--- src/rtl/fifo_uart_tx.sv ---
// FIFO-draining 8N1 UART transmitter: pops a byte, then shifts it out LSB first on txd.
// Optional even-parity bit is enabled by defining FIFO_UART_TX_PARITY_EN.
module fifo_uart_tx #(
    parameter int DATA_WIDTH   = 8,
    parameter int CLKS_PER_BIT = 16,
    parameter int CNT_WIDTH    = 16
) (
    input  logic                  clk,
    input  logic                  rst,
    input  logic                  tx_en,
    input  logic                  fifo_empty,
    output logic                  fifo_r_en,
    input  logic [DATA_WIDTH-1:0] fifo_r_data,
    output logic                  txd,
    output logic                  busy,
    output logic                  tx_done
);

    localparam logic [2:0] IDLE   = 3'd0;
    localparam logic [2:0] LOAD   = 3'd1;
    localparam logic [2:0] START  = 3'd2;
    localparam logic [2:0] DATA   = 3'd3;
`ifdef FIFO_UART_TX_PARITY_EN
    localparam logic [2:0] PARITY = 3'd4;
`endif
    localparam logic [2:0] STOP   = 3'd5;

    localparam int                   BIT_W    = (DATA_WIDTH > 1) ? $clog2(DATA_WIDTH) : 1;
    localparam logic [CNT_WIDTH-1:0] CNT_LAST = CNT_WIDTH'(CLKS_PER_BIT - 1);
    localparam logic [BIT_W-1:0]     BIT_LAST = BIT_W'(DATA_WIDTH - 1);

`ifdef FIFO_UART_TX_PARITY_EN
    function automatic logic even_parity(input logic [DATA_WIDTH-1:0] d);
        return ^d;
    endfunction
`endif

    logic [2:0]            state_q, state_d;
    logic [CNT_WIDTH-1:0]  cnt_q, cnt_d;
    logic [BIT_W-1:0]      bit_q, bit_d;
    logic [DATA_WIDTH-1:0] shift_q, shift_d;
    logic                  txd_q, txd_d;
    logic                  busy_q, busy_d;
    logic                  done_q, done_d;
    logic                  baud_end_s;
    logic                  pop_s;
`ifdef FIFO_UART_TX_PARITY_EN
    logic                  parity_q, parity_d;
`endif

    assign baud_end_s = (cnt_q == CNT_LAST);
    // A pop is only legal from IDLE or on the final STOP cycle, never during reset.
    assign pop_s = ~rst & tx_en & ~fifo_empty &
                   ((state_q == IDLE) | ((state_q == STOP) & baud_end_s));

    assign fifo_r_en = pop_s;
    assign txd       = txd_q;
    assign busy      = busy_q;
    assign tx_done   = done_q;

    // Frame sequencing.
    always_comb begin
        state_d = state_q;
        case (state_q)
            IDLE: begin
                if (pop_s) state_d = LOAD;
                else       state_d = IDLE;
            end
            LOAD: state_d = START;
            START: begin
                if (baud_end_s) state_d = DATA;
                else            state_d = START;
            end
            DATA: begin
                if (baud_end_s && (bit_q == BIT_LAST)) begin
`ifdef FIFO_UART_TX_PARITY_EN
                    state_d = PARITY;
`else
                    state_d = STOP;
`endif
                end else begin
                    state_d = DATA;
                end
            end
`ifdef FIFO_UART_TX_PARITY_EN
            PARITY: begin
                if (baud_end_s) state_d = STOP;
                else            state_d = PARITY;
            end
`endif
            STOP: begin
                if (baud_end_s) state_d = pop_s ? LOAD : IDLE;
                else            state_d = STOP;
            end
            default: state_d = IDLE;
        endcase
    end

    // Baud/bit counters, shift register and next values of the registered outputs.
    always_comb begin
        cnt_d   = cnt_q;
        bit_d   = bit_q;
        shift_d = shift_q;
        if ((state_d != state_q) || (state_q == IDLE) || baud_end_s) begin
            cnt_d = {CNT_WIDTH{1'b0}};
        end else begin
            cnt_d = cnt_q + CNT_WIDTH'(1);
        end
        if (state_q == LOAD) begin
            bit_d   = {BIT_W{1'b0}};
            shift_d = fifo_r_data;
        end else if ((state_q == DATA) && baud_end_s && (bit_q != BIT_LAST)) begin
            bit_d   = bit_q + BIT_W'(1);
            shift_d = shift_q >> 1;
        end else begin
            bit_d   = bit_q;
            shift_d = shift_q;
        end
`ifdef FIFO_UART_TX_PARITY_EN
        if (state_q == LOAD) parity_d = even_parity(fifo_r_data);
        else                 parity_d = parity_q;
`endif
        // txd is registered, so it is derived from the state being entered.
        case (state_d)
            START:   txd_d = 1'b0;
            DATA:    txd_d = shift_d[0];
`ifdef FIFO_UART_TX_PARITY_EN
            PARITY:  txd_d = parity_d;
`endif
            default: txd_d = 1'b1;
        endcase
        busy_d = (state_d != IDLE);
        done_d = (state_d == STOP) && (cnt_d == CNT_LAST);
    end

    // State and output registers with synchronous reset.
    always_ff @(posedge clk) begin
        if (rst) begin
            state_q  <= IDLE;
            cnt_q    <= {CNT_WIDTH{1'b0}};
            bit_q    <= {BIT_W{1'b0}};
            shift_q  <= {DATA_WIDTH{1'b0}};
            txd_q    <= 1'b1;
            busy_q   <= 1'b0;
            done_q   <= 1'b0;
`ifdef FIFO_UART_TX_PARITY_EN
            parity_q <= 1'b0;
`endif
        end else begin
            state_q  <= state_d;
            cnt_q    <= cnt_d;
            bit_q    <= bit_d;
            shift_q  <= shift_d;
            txd_q    <= txd_d;
            busy_q   <= busy_d;
            done_q   <= done_d;
`ifdef FIFO_UART_TX_PARITY_EN
            parity_q <= parity_d;
`endif
        end
    end

endmodule

--- config.mk ---
export PLATFORM = ihp-sg13g2
export DESIGN_NAME = fifo_uart_tx
export DESIGN_NICKNAME = d
export VERILOG_FILES = /design/src/rtl/fifo_uart_tx.sv
export SDC_FILE = /design/constraint.sdc
export NUM_CORES = 1
export LEC_CHECK = 0
export BUFFER_PORTS_ARGS = -buffer_cell sg13g2_buf_2
export CORE_UTILIZATION = 53
export DETAILED_ROUTE_END_ITERATION = 6
export PLACE_DENSITY = 0.83
export SLEW_MARGIN = 20
export SYNTH_ARGS = -nofsm -noshare
export SYNTH_HDL_FRONTEND = slang
export SYNTH_SLANG_ARGS = --single-unit
export TNS_END_PERCENT = 20
--- constraint.sdc ---
create_clock -name clk -period 1.2 [get_ports clk]
set_input_delay 0.06 -clock clk [delete_from_list [all_inputs] [get_ports clk]]
set_output_delay 0.06 -clock clk [all_outputs]
set_load 0.02 [all_outputs]
# Yosys cells after proc, flatten, opt, wreduce, memory -nomap -nowiden

Cells that the tools add are included.

Div/mod/pow operators: 0
Eq/ne operators: 12
Add/subtract/negate cells: 2
Shift operators: 0
Reductions and logical operators: 10
Bitwise operators: 7
$mul: 0
Magnitude comparators: 0
Mux-type cells: 9

Operators with widths:

| cell                                                  | number |
|---|---|
| equality test 16 x 4 -> 1 bit (second input constant) | 2 |
| adder 16 x 1 -> 16 bit (second input constant)        | 1 |
| two-way mux 16 bit                                    | 1 |
| two-way mux 8 bit                                     | 2 |
| case mux 3 bit (5 select lines)                       | 1 |
| equality test 3 x 2 -> 1 bit (second input constant)  | 4 |
| equality test 3 bit (second input constant)           | 3 |
| two-way mux 3 bit                                     | 2 |
| AND 1 bit                                             | 4 |
| logical AND 1 bit                                     | 4 |
| adder 3 x 1 -> 3 bit (second input constant)          | 1 |
| equality test 3 x 1 -> 1 bit (second input constant)  | 1 |
| zero test 3 bit                                       | 1 |
| != test 3 bit                                         | 1 |
| != test 3 bit (second input constant)                 | 1 |
| nonzero test 3 bit                                    | 1 |
| logical OR 1 bit                                      | 2 |
| two-way mux 1 bit                                     | 2 |
| inverter 1 bit                                        | 2 |
| case mux 1 bit (2 select lines)                       | 1 |
| nonzero test 2 bit                                    | 1 |
| OR reduction 2 bit                                    | 1 |
| bitwise OR 1 bit                                      | 1 |

ROM bits: 0
Bits in writable memories: 0
Bits in registers: 33
Input port bits: 12
Logic and storage cells: 48
Memories kept: 0
Output and inout port bits: 4
Latch bits: 0

# Longest topological paths before layout

Gate-level depths: netlist (run 1).

Depth in word-level cells: 13
Mapped depth: 8
Mapped depth without buffers: 6

# Worst setup path after synthesis (run 1)

OpenSTA, ideal clock, no wires.

Kind: register to register
Start: register cnt_q[0]
End: register txd_q, in the netlist txd
Path slack: 0.063 ns
Required time: 1.071 ns
Library setup time: 0.129 ns
Clock period less this slack: 1.137 ns
Arrival time: 1.008 ns
Stages on the path, launching flop included: 9
Buffers on the path: 3
Cell sequence: dfrbpq_1 > and4_1 > buf_2 > and3_1 > buf_2 > and2_1 > buf_8 > a221oi_1 > o21ai_1

Longest elaborated chain between the ends: 9
Elaborated cells on any way between the ends: 17
Classes of those cells: eq/ne (3); mux (8); bitwise (3); reduce/logical (3)

Ends and longest elaborated chain:

| item                              | line   | RTL |
|---|---|---|
| start, declared                   | 39     | `logic [CNT_WIDTH-1:0] cnt_q, cnt_d;` |
| start signal, assigned            | 140    | `cnt_q <= {CNT_WIDTH{1'b0}};` |
| start signal, assigned            | 151    | `cnt_q <= cnt_d;` |
| equality test 16 x 4 -> 1 bit *   | 51     | `assign baud_end_s = (cnt_q == CNT_LAST);` |
| AND 1 bit                         | 54     | `((state_q == IDLE) \| ((state_q == STOP) & baud_end_s));` |
| bitwise OR 1 bit                  | 54     |  |
| AND 1 bit                         | 53     | `assign pop_s = ~rst & tx_en & ~fifo_empty &` |
| two-way mux 1 bit                 | 66, 92 |  |
| two-way mux 3 bit                 | 92     | `if (baud_end_s) state_d = pop_s ? LOAD : IDLE;` |
| case mux 3 bit (5 select lines)   | 64     | `case (state_q)` |
| equality test 3 x 2 -> 1 bit      | 124    | `case (state_d)` |
| case mux 1 bit (2 select lines) * | 124    |  |
| end signal, assigned              | 154    | `txd_q <= txd_d;` |
| end, declared                     | 42     | `logic txd_q, txd_d;` |

Mark *: on every way between the ends. The rest lies on a longest branch, timed or not. The select of a mux whose other input is x is not followed.
A chain may end at the register's enable or synchronous reset.

# Worst setup path in the final report (run 1)

Start: register cnt_q[2]
End: register txd_q, in the netlist txd

Same word-level chain as after synthesis.

==> metrics.txt, run 1 <==
# TYPE chip_impl_metric gauge
chip_impl_metric{name="antenna_viol_nets_final",unit=""} 0
chip_impl_metric{name="max_freq",unit="MHz"} 813.9
chip_impl_info{name="critPathSlowestCell",value="sg13g2_and4_2"} 1
chip_impl_info{name="hp-start",value="fifo_r_data[7]"} 1
chip_impl_metric{name="floorplan.core_area",unit="µm²"} 5806
chip_impl_info{name="clock-root-buffer",value="sg13g2_buf_4"} 1
chip_impl_metric{name="drv.max_cap_violation_count",unit=""} 0
chip_impl_metric{name="final.period_utilization",unit="%"} 102.4
chip_impl_info{name="cp-end-kind",value="flop"} 1
chip_impl_metric{name="grt_pass1_vias",unit=""} 1576
chip_impl_metric{name="critical-path-max-stage-delay",unit="ns"} 0.21
chip_impl_metric{name="detailroute.via_count",unit=""} 1613
chip_impl_info{name="failed_checks",value="negative setup slack"} 1
chip_impl_metric{name="wire_length_of_the_first_global_routing_pass",unit="µm"} 8949
chip_impl_info{name="post-synth-top-count-cell",value="sg13g2_dfrbpq_1"} 1
chip_impl_info{name="synth_area_leader_cell",value="sg13g2_dfrbpq_1"} 1
chip_impl_metric{name="gr-total-overflow",unit=""} 0
chip_impl_info{name="reg2reg_to",value="txd$_SDFF_PP1_"} 1
chip_impl_metric{name="cellLeakagePower",unit="nW"} 129.7
chip_impl_metric{name="seq_power_share",unit="%"} 70.6
chip_impl_metric{name="final_nets",unit=""} 291
chip_impl_metric{name="io_buffers",unit=""} 15
chip_impl_metric{name="clk-insertion-delay-late",unit="ns"} 0.22
chip_impl_metric{name="slew_headroom",unit="%"} 90.56
chip_impl_metric{name="cell_internal_pwr",unit="mW"} 1.815
chip_impl_metric{name="metal3_length",unit="µm"} 2203
chip_impl_info{name="synth.top_cells.by_count",value="sg13g2_dfrbpq_1 (33), sg13g2_nor2_1 (22), sg13g2_nand2_1 (19), sg13g2_a21oi_1 (17), sg13g2_xor2_1 (10)"} 1
chip_impl_metric{name="syn_inst",unit=""} 183
chip_impl_metric{name="dr.pass1.iters",unit=""} 4
chip_impl_info{name="r2r_start",value="cnt_q[2]$_SDFF_PP0_"} 1
chip_impl_metric{name="numClockSinks",unit=""} 33
chip_impl_metric{name="grt_start_max_net_pins",unit=""} 9
chip_impl_metric{name="yosys.area.top_type_share",unit="%"} 51.36
chip_impl_metric{name="die_width",unit="µm"} 112.1
chip_impl_metric{name="clock_transition_at_path_regs",unit="ns"} 0.04
chip_impl_metric{name="power.density",unit="nW/µm²"} 524.0
chip_impl_info{name="timing.hold.worst.class",value="input port to flop"} 1
chip_impl_metric{name="diodes",unit=""} 0
chip_impl_info{name="setup.worst_path.class",value="flop to flop"} 1
chip_impl_metric{name="timing.reg2reg.setup_slack",unit="ns"} -0.03
chip_impl_info{name="rsz0062_at_grt",value="yes"} 1
chip_impl_metric{name="place.detailed.instances",unit=""} 252
chip_impl_metric{name="timing_worst_slew_pin_value",unit="ns"} 0.2366
chip_impl_metric{name="cts_buffers",unit=""} 9
chip_impl_metric{name="gp_congestion",unit=""} 0.4578
chip_impl_info{name="critPathLaunchType",value="flop"} 1
chip_impl_info{name="run_status",value="complete, but fails checks"} 1
chip_impl_metric{name="drt-initial-drc-count",unit=""} 77
chip_impl_metric{name="final_critical_path_setup_slack",unit="ns"} -0.02859
chip_impl_info{name="synth.area.top_cells",value="sg13g2_dfrbpq_1 (51%), sg13g2_nor2_1 (5.1%), sg13g2_a21oi_1 (4.9%)"} 1
chip_impl_metric{name="num_io_pins",unit=""} 16
chip_impl_metric{name="start_util",unit="%"} 54.22
chip_impl_info{name="crit_path_cell_trace",value="and4_2, and3_2, buf_2, a21o_1, a221oi_1, o21ai_1"} 1
chip_impl_metric{name="switching_power",unit="mW"} 0.3107
chip_impl_metric{name="number_of_placement_rows",unit=""} 20
chip_impl_metric{name="p_comb_share",unit="%"} 3.2
chip_impl_metric{name="r2r.worst_path.cells",unit=""} 6
chip_impl_metric{name="drv_slew",unit=""} 0
chip_impl_info{name="cts_tree",value="built"} 1
chip_impl_metric{name="htree_num_levels",unit=""} 3
chip_impl_metric{name="critical_path_peak_fanout",unit=""} 7
chip_impl_metric{name="yosys_register_bits",unit=""} 33
chip_impl_metric{name="drcViolationCount",unit=""} 0
chip_impl_info{name="timing.hold.worst_endpoint",value="shift_q[7]$_SDFFE_PP0P_"} 1
chip_impl_metric{name="clock-skew-final",unit="ns"} 0.002257
chip_impl_metric{name="final_layout_size_suffix_gt1_share",unit="%"} 21.13
chip_impl_metric{name="syn2layout_area_growth",unit="%"} 28.88
chip_impl_metric{name="netlist-cell-type-count",unit=""} 32
chip_impl_metric{name="drt_metal2_wl",unit="µm"} 2980
chip_impl_metric{name="hold-path-cell-count",unit=""} 3
chip_impl_metric{name="synthesis.yosys.warnings",unit=""} 1
chip_impl_metric{name="synth_area_per_cell",unit="µm²"} 17.20
chip_impl_metric{name="synth_area",unit="µm²"} 3148
chip_impl_metric{name="total_of_fill_cells_in_the_finished_design",unit=""} 279
chip_impl_metric{name="crit_path_dat",unit="ns"} 1.31
chip_impl_metric{name="report.final.hold_viol_count",unit=""} 0
chip_impl_info{name="postSynth.topFlopCell",value="sg13g2_dfrbpq_1"} 1
chip_impl_metric{name="ys_seq_area_share",unit="%"} 51.36
chip_impl_metric{name="post_layout_nonfiller_instances",unit=""} 284
chip_impl_metric{name="cts_max_path_buffers",unit=""} 2
chip_impl_metric{name="dieArea",unit="µm²"} 12560
chip_impl_metric{name="place.detailed.hpwl",unit="µm"} 3906
chip_impl_metric{name="power_frac_clock",unit="%"} 26.2
chip_impl_metric{name="power.ir.vdd_worst",unit="µV"} 6548
chip_impl_metric{name="initial_antenna_violation_count",unit=""} 0
chip_impl_metric{name="metal4_length",unit="µm"} 423
chip_impl_metric{name="well_tap_count",unit=""} 0
chip_impl_metric{name="wl_per_cell",unit="µm"} 19.74
chip_impl_metric{name="totalNegativeSetupSlack",unit="ns"} -0.04424
chip_impl_metric{name="chipHeight",unit="µm"} 112.1
chip_impl_metric{name="hold_ws",unit="ns"} 0.03683
chip_impl_metric{name="setup-violations-final",unit=""} 3
chip_impl_info{name="timing.critical_path.from",value="cnt_q[2]$_SDFF_PP0_"} 1
chip_impl_metric{name="grt.total_usage",unit="%"} 6.543
chip_impl_metric{name="min_period",unit="ns"} 1.229
chip_impl_metric{name="drv_fanout",unit=""} 0
chip_impl_metric{name="switching_share",unit="%"} 14.62
chip_impl_metric{name="routed_wirelength",unit="µm"} 5607
chip_impl_metric{name="required_arrival_time_at_the_worst_endpoint",unit="ns"} 1.28
chip_impl_metric{name="avgViaCountPerCell",unit=""} 5.680
[flip-flops by register name (all words and copies together), names as in the netlist]
name     count
bit_q        3
busy         1
cnt_q       16
shift_q      8
state_q      3
tx_done      1
txd          1
[how the worst max path moves through the flow]
| stage | to | slack (ns) | cells past startpoint |
|---|---|---|---|
| floorplan | txd$_SDFF_PP1_ | 0.06 | 8 |
| global placement | tx_done$_SDFF_PP0_ | -0.003 | 5 |
| detailed placement | tx_done$_SDFF_PP0_ | -0.03 | 5 |
| CTS | fifo_r_en | -0.004 | 6 |
| global route | txd$_SDFF_PP1_ | -0.09 | 6 |
| finish | txd$_SDFF_PP1_ | -0.03 | 6 |
[through the flow]
step	setup WS, ns	power [mW]	util [%]	instance area (µm²)
2_1_floorplan	0.06336	1.555	-	3380
3_3_place_gp	-0.002679	1.577	63.25	3672
3_5_place_dp	-0.03097	1.578	63.25	3672
4_1_cts	-0.004202	2.137	67.88	3941
5_1_grt	-0.08717	2.210	69.88	4057
6_report	-0.02859	2.126	69.88	4057
[cell families (layout without fill, tap and decap cells)]
group | after synthesis | in the layout | share of synthesized area (%)
buf+inv | 13 | 82 | 4.323
xor+xnor | 16 | 16 | 7.378
compound gates | 31 | 31 | 10.08
simple gates | 89 | 89 | 26.63
flops | 33 | 33 | 51.36
other cells | 1 | 33 | 0.2306
[power groups by stage]
stage               logic (mW)  registers (mW)  clock network [mW]
global route            0.0751            1.50               0.634
detailed placement      0.0613            1.52                   0
finish                  0.0678            1.50               0.556
CTS                     0.0639            1.50               0.572
floorplan               0.0364            1.52                   0
global placement        0.0606            1.52                   0
[routing by layer]
metal | global-route usage (%) | vias up | share of wire, %
Metal3 | 9.312 | 70 | 39
Metal5 | 0 | - | 0
Metal2 | 17.50 | 710 | 53
Metal4 | 0.4624 | 0 | 7.5
Metal1 | - | 833 | -
[worst max-delay path: cells and delay by family (launching register included)]
kind                   cells  cell delay (ns)
AO/OA/AOI/OAI              3             0.39
AND/OR/NAND/NOR            2             0.38
flip-flops                 1             0.20
buffers and inverters      1             0.12
[cell type report]
cell class | instances | area (µm²) | share of cell area [%]
timing repair buffer | 60 | 557.0 | 13.73
sequential | 33 | 1629 | 40.16
clock inverter | 7 | 38.10 | 0.9392
clock buffer | 9 | 130.6 | 3.220
inverter | 6 | 32.66 | 0.8050
multi-input combinational | 136 | 1430 | 35.24
tie | 33 | 239.5 | 5.903
[placed cells by master, fill, tap and decap left out, drive strengths merged, types with 3 or more instances in the layout]
| cell type | n |
|---|---|
| nor3 | 6 |
| tiehi | 33 |
| nand3 | 7 |
| xor2 | 10 |
| a221oi | 4 |
| xnor2 | 6 |
| and4 | 4 |
| inv | 13 |
| nand2 | 20 |
| nor2b | 3 |
| nor4 | 5 |
| nand4 | 5 |
| and2 | 7 |
| a21oi | 17 |
| buf | 68 |
| nor2 | 23 |
| o21ai | 3 |
| a22oi | 6 |
| dfrbpq | 33 |
[repair_timing]
item                                   CTS  global route
setup buffers                            5            10
endpoints found under the hold margin    1             0
gates cloned                             0             0
pin swaps                                7            15
setup endpoints to repair               14            25
hold buffers                             1             0
gates resized for setup                 12            12
Note: power is estimated with default switching activity, not from simulation.
==> run 2, diff against run 1 <==
--- a/config.mk
+++ b/config.mk
@@ -6,9 +6,10 @@
 export NUM_CORES = 1
 export LEC_CHECK = 0
 export BUFFER_PORTS_ARGS = -buffer_cell sg13g2_buf_2
+export CAP_MARGIN = 20
 export CORE_UTILIZATION = 53
 export DETAILED_ROUTE_END_ITERATION = 6
-export PLACE_DENSITY = 0.83
+export PLACE_DENSITY = 0.74
 export SLEW_MARGIN = 20
 export SYNTH_ARGS = -nofsm -noshare
 export SYNTH_HDL_FRONTEND = slang
==> run 2 against run 1 <==
The run now ends clean. Highest routed layer unchanged. Setup slack better by 0.037 ns. Design area decreased by 0.18%. Non-clock buffer count down 1. Critical path type unchanged. Power is 0.74% higher. Maximum frequency increased by 3.1%. Combinational power up 4.7%. Hold slack got worse by 0.022 ns. Sequential share of layout area is essentially flat.
==> metrics.txt, run 2 (same netlist as run 1, synthesis figures left out) <==
# TYPE chip_impl_metric gauge
chip_impl_metric{name="power.density",unit="nW/µm²"} 528.8
chip_impl_metric{name="dr.pass1.iters",unit=""} 4
chip_impl_metric{name="seq_power_share",unit="%"} 70.0
chip_impl_metric{name="total_of_fill_cells_in_the_finished_design",unit=""} 286
chip_impl_metric{name="power.ir.vdd_worst",unit="µV"} 5204
chip_impl_metric{name="fin_util",unit="%"} 69.75
chip_impl_metric{name="post-route-cell-area",unit="µm²"} 4050
chip_impl_metric{name="drv_fanout",unit=""} 0
chip_impl_metric{name="max_freq",unit="MHz"} 839.2
chip_impl_metric{name="clock_transition_at_path_regs",unit="ns"} 0.04
chip_impl_metric{name="avgViaCountPerCell",unit=""} 5.442
chip_impl_metric{name="cts_buffers",unit=""} 9
chip_impl_metric{name="clk-insertion-delay-late",unit="ns"} 0.22
chip_impl_metric{name="drt-initial-drc-count",unit=""} 70
chip_impl_metric{name="place.detailed.hpwl",unit="µm"} 3690
chip_impl_info{name="mostFrequentLayoutCells",value="sg13g2_tiehi (33), sg13g2_buf_1 (31), sg13g2_dfrbpq_1 (28)"} 1
chip_impl_metric{name="antenna_viol_nets_final",unit=""} 0
chip_impl_metric{name="wl_per_cell",unit="µm"} 18.64
chip_impl_metric{name="critical_path_peak_fanout",unit=""} 7
chip_impl_metric{name="required_arrival_time_at_the_worst_endpoint",unit="ns"} 1.29
chip_impl_metric{name="totalNegativeSetupSlack",unit="ns"} 0
chip_impl_metric{name="floorplan.core_area",unit="µm²"} 5806
chip_impl_metric{name="grt.total_usage",unit="%"} 6.152
chip_impl_metric{name="cellLeakagePower",unit="nW"} 129.7
chip_impl_metric{name="initial_antenna_violation_count",unit=""} 0
chip_impl_metric{name="placement_cell_area",unit="µm²"} 3685
chip_impl_info{name="run_status",value="finished clean"} 1
chip_impl_metric{name="final_nets",unit=""} 290
chip_impl_metric{name="gr-total-overflow",unit=""} 0
chip_impl_metric{name="gp_congestion",unit=""} 0.4782
chip_impl_metric{name="min_period",unit="ns"} 1.192
chip_impl_metric{name="slew_headroom",unit="%"} 90.23
chip_impl_metric{name="clock-skew-final",unit="ns"} 0.004419
chip_impl_info{name="cp-end-kind",value="flop"} 1
chip_impl_metric{name="timing_worst_slew_pin_value",unit="ns"} 0.2449
chip_impl_metric{name="diodes",unit=""} 0
chip_impl_metric{name="report.final.hold_viol_count",unit=""} 0
chip_impl_metric{name="dieArea",unit="µm²"} 12560
chip_impl_metric{name="crit_path_dat",unit="ns"} 1.28
chip_impl_info{name="regMostFlops",value="cnt_q"} 1
chip_impl_info{name="top_regs",value="cnt_q x16, shift_q x8"} 1
chip_impl_metric{name="numClockSinks",unit=""} 33
chip_impl_metric{name="final_layout_size_suffix_gt1_share",unit="%"} 20.49
chip_impl_metric{name="detailroute.via_count",unit=""} 1540
chip_impl_metric{name="cts_max_path_buffers",unit=""} 2
chip_impl_metric{name="drv.max_cap_violation_count",unit=""} 0
chip_impl_metric{name="p_comb_share",unit="%"} 3.3
chip_impl_metric{name="cell_internal_pwr",unit="mW"} 1.817
chip_impl_metric{name="grt_pass1_vias",unit=""} 1475
chip_impl_metric{name="wire_length_of_the_first_global_routing_pass",unit="µm"} 8474
chip_impl_metric{name="io_buffers",unit=""} 15
chip_impl_metric{name="start_util",unit="%"} 54.22
chip_impl_metric{name="switching_share",unit="%"} 15.15
chip_impl_info{name="clock-root-buffer",value="sg13g2_buf_4"} 1
chip_impl_metric{name="syn2layout_area_growth",unit="%"} 28.65
chip_impl_metric{name="setup-violations-final",unit=""} 0
chip_impl_metric{name="htree_num_levels",unit=""} 3
chip_impl_metric{name="num_io_pins",unit=""} 16
chip_impl_info{name="cts_tree",value="built"} 1
chip_impl_metric{name="largest_reg_flops",unit=""} 16
chip_impl_info{name="rsz0062_at_grt",value="yes"} 1
chip_impl_metric{name="chipHeight",unit="µm"} 112.1
chip_impl_metric{name="drv_slew",unit=""} 0
chip_impl_info{name="timing.hold.worst.class",value="input port to flop"} 1
chip_impl_info{name="critPathLaunchType",value="flop"} 1
chip_impl_metric{name="well_tap_count",unit=""} 0
chip_impl_metric{name="routed_wirelength",unit="µm"} 5274
chip_impl_metric{name="drcViolationCount",unit=""} 0
chip_impl_metric{name="power_frac_clock",unit="%"} 26.7
chip_impl_metric{name="switching_power",unit="mW"} 0.3245
chip_impl_metric{name="grt_start_max_net_pins",unit=""} 9
chip_impl_info{name="most_common_library_cell_in_the_layout_ignoring_fill_and_taps",value="sg13g2_tiehi"} 1
chip_impl_metric{name="number_of_placement_rows",unit=""} 20
chip_impl_info{name="setup.worst_path.class",value="flop to flop"} 1
chip_impl_metric{name="die_width",unit="µm"} 112.1
chip_impl_metric{name="final.period_utilization",unit="%"} 99.30
run 2: cell types whose count changed in the layout (fill, tap and decap cells not counted), sizes merged:
cell | before | now
buf | 68 | 67
run 2: area by class of cell:
type,count,area (µm²),area share (%)
clock inverter,7,38.10,0.9409
sequential,33,1626,40.14
tie,33,239.5,5.914
timing repair buffer,59,549.8,13.58
multi-input combinational,136,1433,35.39
inverter,6,32.66,0.8065
clock buffer,9,130.6,3.226
run 2: metal layers:
| layer | track usage (%) | up-vias | part of all wire (%) | wire length, µm |
|---|---|---|---|---|
| Metal5 | 0 | - | 0 | 0 |
| Metal3 | 9.632 | 30 | 44 | 2302 |
| Metal2 | 15.72 | 683 | 54 | 2857 |
| Metal1 | - | 827 | - | - |
| Metal4 | 0 | 0 | 2.1 | 113 |
run 2: power by group through the flow:
stage / sequential [mW] / clock [mW] / combinational, mW
finish: 1.50 / 0.571 / 0.0710
global route: 1.50 / 0.635 / 0.0798
CTS: 1.50 / 0.586 / 0.0657
detailed placement: 1.52 / 0 / 0.0628
global placement: 1.52 / 0 / 0.0626
floorplan: 1.52 / 0 / 0.0364
run 2: path summary, 6_finish.rpt:
check,start,endpoint,slack [ns],depth (start not counted)
max,state_q[1]$_SDFF_PP0_,shift_q[4]$_SDFFE_PP0P_,0.008,6
min,rst,bit_q[2]$_SDFFE_PP0P_,0.01,2
max reg2reg,state_q[1]$_SDFF_PP0_,shift_q[4]$_SDFFE_PP0P_,0.008,6
min reg2reg,shift_q[5]$_SDFFE_PP0P_,shift_q[5]$_SDFFE_PP0P_,0.31,2
run 2: repair_timing:
action,CTS,global route
hold buffers,1,0
endpoints found under the hold margin,1,0
gates resized for setup,10,11
setup endpoints to repair,9,21
setup buffers,4,9
pin swaps,4,13
run 2: per-stage QoR:
stage / cells / total power [mW] / hold slack, ns / setup slack [ns]
after floorplan: 215 / 1.555 / 0.1658 / 0.06336
after global placement: 253 / 1.579 / 0.2313 / 0.03572
after detailed placement: 253 / 1.580 / 0.2351 / -0.003136
after CTS: 274 / 2.151 / 0.01249 / 0.00003009
after global routing: 283 / 2.214 / 0.01171 / -0.06678
final: 283 / 2.142 / 0.01469 / 0.008346
run 2: worst max-delay path, cell delays in order, from the launching register on:
cell             delay, ns
sg13g2_dfrbpq_1       0.23
sg13g2_nand3b_1       0.17
sg13g2_nor4_2         0.25
sg13g2_and2_2         0.18
sg13g2_buf_8          0.08
sg13g2_a22oi_1        0.07
sg13g2_a21oi_2        0.08
==> run 3, diff against run 2 <==
--- a/config.mk
+++ b/config.mk
@@ -7,9 +7,10 @@
 export LEC_CHECK = 0
 export BUFFER_PORTS_ARGS = -buffer_cell sg13g2_buf_2
 export CAP_MARGIN = 20
-export CORE_UTILIZATION = 53
+export CORE_ASPECT_RATIO = 0.5
+export CORE_UTILIZATION = 27
 export DETAILED_ROUTE_END_ITERATION = 6
-export PLACE_DENSITY = 0.74
+export PLACE_DENSITY = 0.41
 export SLEW_MARGIN = 20
 export SYNTH_ARGS = -nofsm -noshare
 export SYNTH_HDL_FRONTEND = slang
==> run 3 against run 2 <==
Clock power up 59%. Critical path depth up 1. Hold slack better by 0.041 ns. Power up 16%. Final cell count up 3.9%. Register-to-register slack better by 0.03 ns. Critical endpoint is now tx_done$_SDFF_PP0_. Highest routed layer unchanged.
==> metrics.txt, run 3 (same netlist as run 1, synthesis figures left out) <==
# TYPE chip_impl_metric gauge
chip_impl_info{name="run_status",value="finished clean"} 1
chip_impl_metric{name="report.final.hold_viol_count",unit=""} 0
chip_impl_info{name="crit_path_cell_trace",value="nand4_1, buf_2, nor3_2, nand4_1, buf_1, o21ai_1, and4_1"} 1
chip_impl_metric{name="crit_path_dat",unit="ns"} 1.21
chip_impl_metric{name="well_tap_count",unit=""} 0
chip_impl_metric{name="clock_transition_at_path_regs",unit="ns"} 0.03
chip_impl_metric{name="critical-path-max-stage-delay",unit="ns"} 0.20
chip_impl_metric{name="io_buffers",unit=""} 15
chip_impl_metric{name="required_arrival_time_at_the_worst_endpoint",unit="ns"} 1.25
chip_impl_metric{name="chipHeight",unit="µm"} 111.4
chip_impl_metric{name="place.detailed.hpwl",unit="µm"} 4304
chip_impl_metric{name="floorplan.core_area",unit="µm²"} 10930
chip_impl_metric{name="drv.max_cap_violation_count",unit=""} 0
chip_impl_metric{name="power.density",unit="nW/µm²"} 591.8
chip_impl_metric{name="detailroute.via_count",unit=""} 1508
chip_impl_info{name="mostFrequentLayoutCells",value="sg13g2_buf_1 (44), sg13g2_tiehi (33), sg13g2_dfrbpq_1 (29)"} 1
chip_impl_metric{name="power.ir.vdd_worst",unit="µV"} 3563
chip_impl_metric{name="max_freq",unit="MHz"} 861.1
chip_impl_metric{name="drv_slew",unit=""} 0
chip_impl_metric{name="cts-hold-fix-buffers",unit=""} 0
chip_impl_metric{name="hold_ws",unit="ns"} 0.05607
chip_impl_info{name="critPathSlowestCell",value="sg13g2_nand4_1"} 1
chip_impl_metric{name="final_nets",unit=""} 301
chip_impl_info{name="family_with_the_most_delay_on_the_worst_path",value="simple AND/OR/NAND/NOR gates"} 1
chip_impl_metric{name="cts_max_path_buffers",unit=""} 2
chip_impl_metric{name="antenna_viol_nets_final",unit=""} 0
chip_impl_info{name="top_regs",value="cnt_q x16, shift_q x8"} 1
chip_impl_metric{name="dr.pass1.iters",unit=""} 4
chip_impl_metric{name="cts_buffers",unit=""} 9
chip_impl_info{name="critPathMostFrequentCell",value="sg13g2_nand4_1"} 1
chip_impl_info{name="cp-end-kind",value="flop"} 1
chip_impl_metric{name="die_width",unit="µm"} 187.7
chip_impl_info{name="critPathLaunchType",value="flop"} 1
chip_impl_metric{name="min_period",unit="ns"} 1.161
chip_impl_metric{name="final_layout_size_suffix_gt1_share",unit="%"} 20.07
chip_impl_metric{name="largest_reg_flops",unit=""} 16
chip_impl_metric{name="dieArea",unit="µm²"} 20900
chip_impl_metric{name="grt_start_max_net_pins",unit=""} 9
chip_impl_metric{name="clk-insertion-delay-late",unit="ns"} 0.17
chip_impl_metric{name="final.period_utilization",unit="%"} 96.77
chip_impl_metric{name="drv_fanout",unit=""} 0
chip_impl_metric{name="num_io_pins",unit=""} 16
chip_impl_info{name="cts_tree",value="built"} 1
chip_impl_metric{name="avgViaCountPerCell",unit=""} 5.129
chip_impl_metric{name="numClockSinks",unit=""} 33
chip_impl_metric{name="diodes",unit=""} 0
chip_impl_metric{name="initial_antenna_violation_count",unit=""} 0
chip_impl_metric{name="setup-violations-final",unit=""} 0
chip_impl_metric{name="syn2layout_area_growth",unit="%"} 33.08
chip_impl_info{name="most_common_library_cell_in_the_layout_ignoring_fill_and_taps",value="sg13g2_buf_1"} 1
chip_impl_info{name="setup.worst_path.class",value="flop to flop"} 1
chip_impl_metric{name="wire_length_of_the_first_global_routing_pass",unit="µm"} 9410
chip_impl_metric{name="total_of_fill_cells_in_the_finished_design",unit=""} 743
chip_impl_metric{name="clock-skew-final",unit="ns"} 0.003703
chip_impl_metric{name="slew_headroom",unit="%"} 91.38
chip_impl_metric{name="critical_path_peak_fanout",unit=""} 4
chip_impl_metric{name="htree_num_levels",unit=""} 3
chip_impl_info{name="clock-root-buffer",value="sg13g2_buf_8"} 1
chip_impl_metric{name="buffers_and_inverters_on_the_worst_path",unit=""} 2
chip_impl_metric{name="drcViolationCount",unit=""} 0
chip_impl_metric{name="start_util",unit="%"} 28.81
chip_impl_metric{name="routed_wirelength",unit="µm"} 5888
chip_impl_metric{name="post-layout-total-power",unit="mW"} 2.479
chip_impl_metric{name="number_of_placement_rows",unit=""} 19
chip_impl_metric{name="grt_pass1_vias",unit=""} 1556
chip_impl_metric{name="drt-initial-drc-count",unit=""} 33
chip_impl_info{name="regMostFlops",value="cnt_q"} 1
chip_impl_metric{name="cellLeakagePower",unit="nW"} 429.8
chip_impl_info{name="timing.hold.worst.class",value="input port to flop"} 1
chip_impl_metric{name="gp_congestion",unit=""} 0.4586
chip_impl_metric{name="grt.total_usage",unit="%"} 4.063
chip_impl_info{name="rsz0062_at_grt",value="yes"} 1
chip_impl_metric{name="wl_per_cell",unit="µm"} 20.03
chip_impl_metric{name="gr-total-overflow",unit=""} 0
chip_impl_metric{name="timing_worst_slew_pin_value",unit="ns"} 0.2160
## run 3: worst register-to-register path, stage by stage, from the launching register on
cell	delay, ns
sg13g2_dfrbpq_2	0.19
sg13g2_nand4_1	0.12
sg13g2_buf_2	0.12
sg13g2_nor3_2	0.09
sg13g2_nand4_1	0.20
sg13g2_buf_1	0.12
sg13g2_o21ai_1	0.04
sg13g2_and4_1	0.17
## run 3: routing by layer
metal	track usage [%]	up-vias	wire length (µm)
Metal5	0	-	0
Metal4	0	0	12
Metal3	6.754	4	2595
Metal2	9.898	657	3280
Metal1	-	847	-
## run 3: layout make-up
class	instances	area, µm²	area share (%)
Timing Repair Buffer	70	595.1	14.21
Multi-Input combinational cell	136	1448	34.56
Tie cell	33	239.5	5.717
Inverter	6	32.66	0.7796
Clock buffer	9	212.3	5.067
Sequential cell	33	1624	38.76
Clock inverter	7	38.10	0.9095
## run 3: through the flow
| stage | setup slack (ns) | instances | TNS, ns | utilization, % | instance area, µm² |
|---|---|---|---|---|---|
| 2_1_floorplan | 0.06336 | 215 | 0 | - | 3380 |
| 3_3_place_gp | -0.03420 | 262 | -0.3398 | 34.25 | 3743 |
| 3_5_place_dp | -0.007698 | 262 | -0.01645 | 34.25 | 3743 |
| 4_1_cts | -0.01385 | 281 | -0.01385 | 36.86 | 4028 |
| 5_1_grt | -0.04893 | 294 | -0.4091 | 38.34 | 4189 |
| 6_report | 0.03876 | 294 | 0 | 38.34 | 4189 |
## run 3: worst paths after layout
check                                from                 endpoint  slack (ns)  cells after the start
setup / recovery      cnt_q[3]$_SDFF_PP0_       tx_done$_SDFF_PP0_        0.04                      7
hold / removal                        rst    state_q[2]$_SDFF_PP0_        0.06                      2
setup reg to reg      cnt_q[3]$_SDFF_PP0_       tx_done$_SDFF_PP0_        0.04                      7
hold reg to reg   shift_q[4]$_SDFFE_PP0P_  shift_q[4]$_SDFFE_PP0P_        0.30                      2
## run 3: what timing repair did
item,in CTS,in global routing
setup buffers,3,13
endpoints found under the setup margin,8,30
gates resized for setup,4,18
pin swaps,2,22
## run 3: power breakdown
group | switching [mW] | internal, mW
Clock | 0.339 | 0.567
Sequential | 0.00383 | 1.50
Combinational | 0.0419 | 0.0258
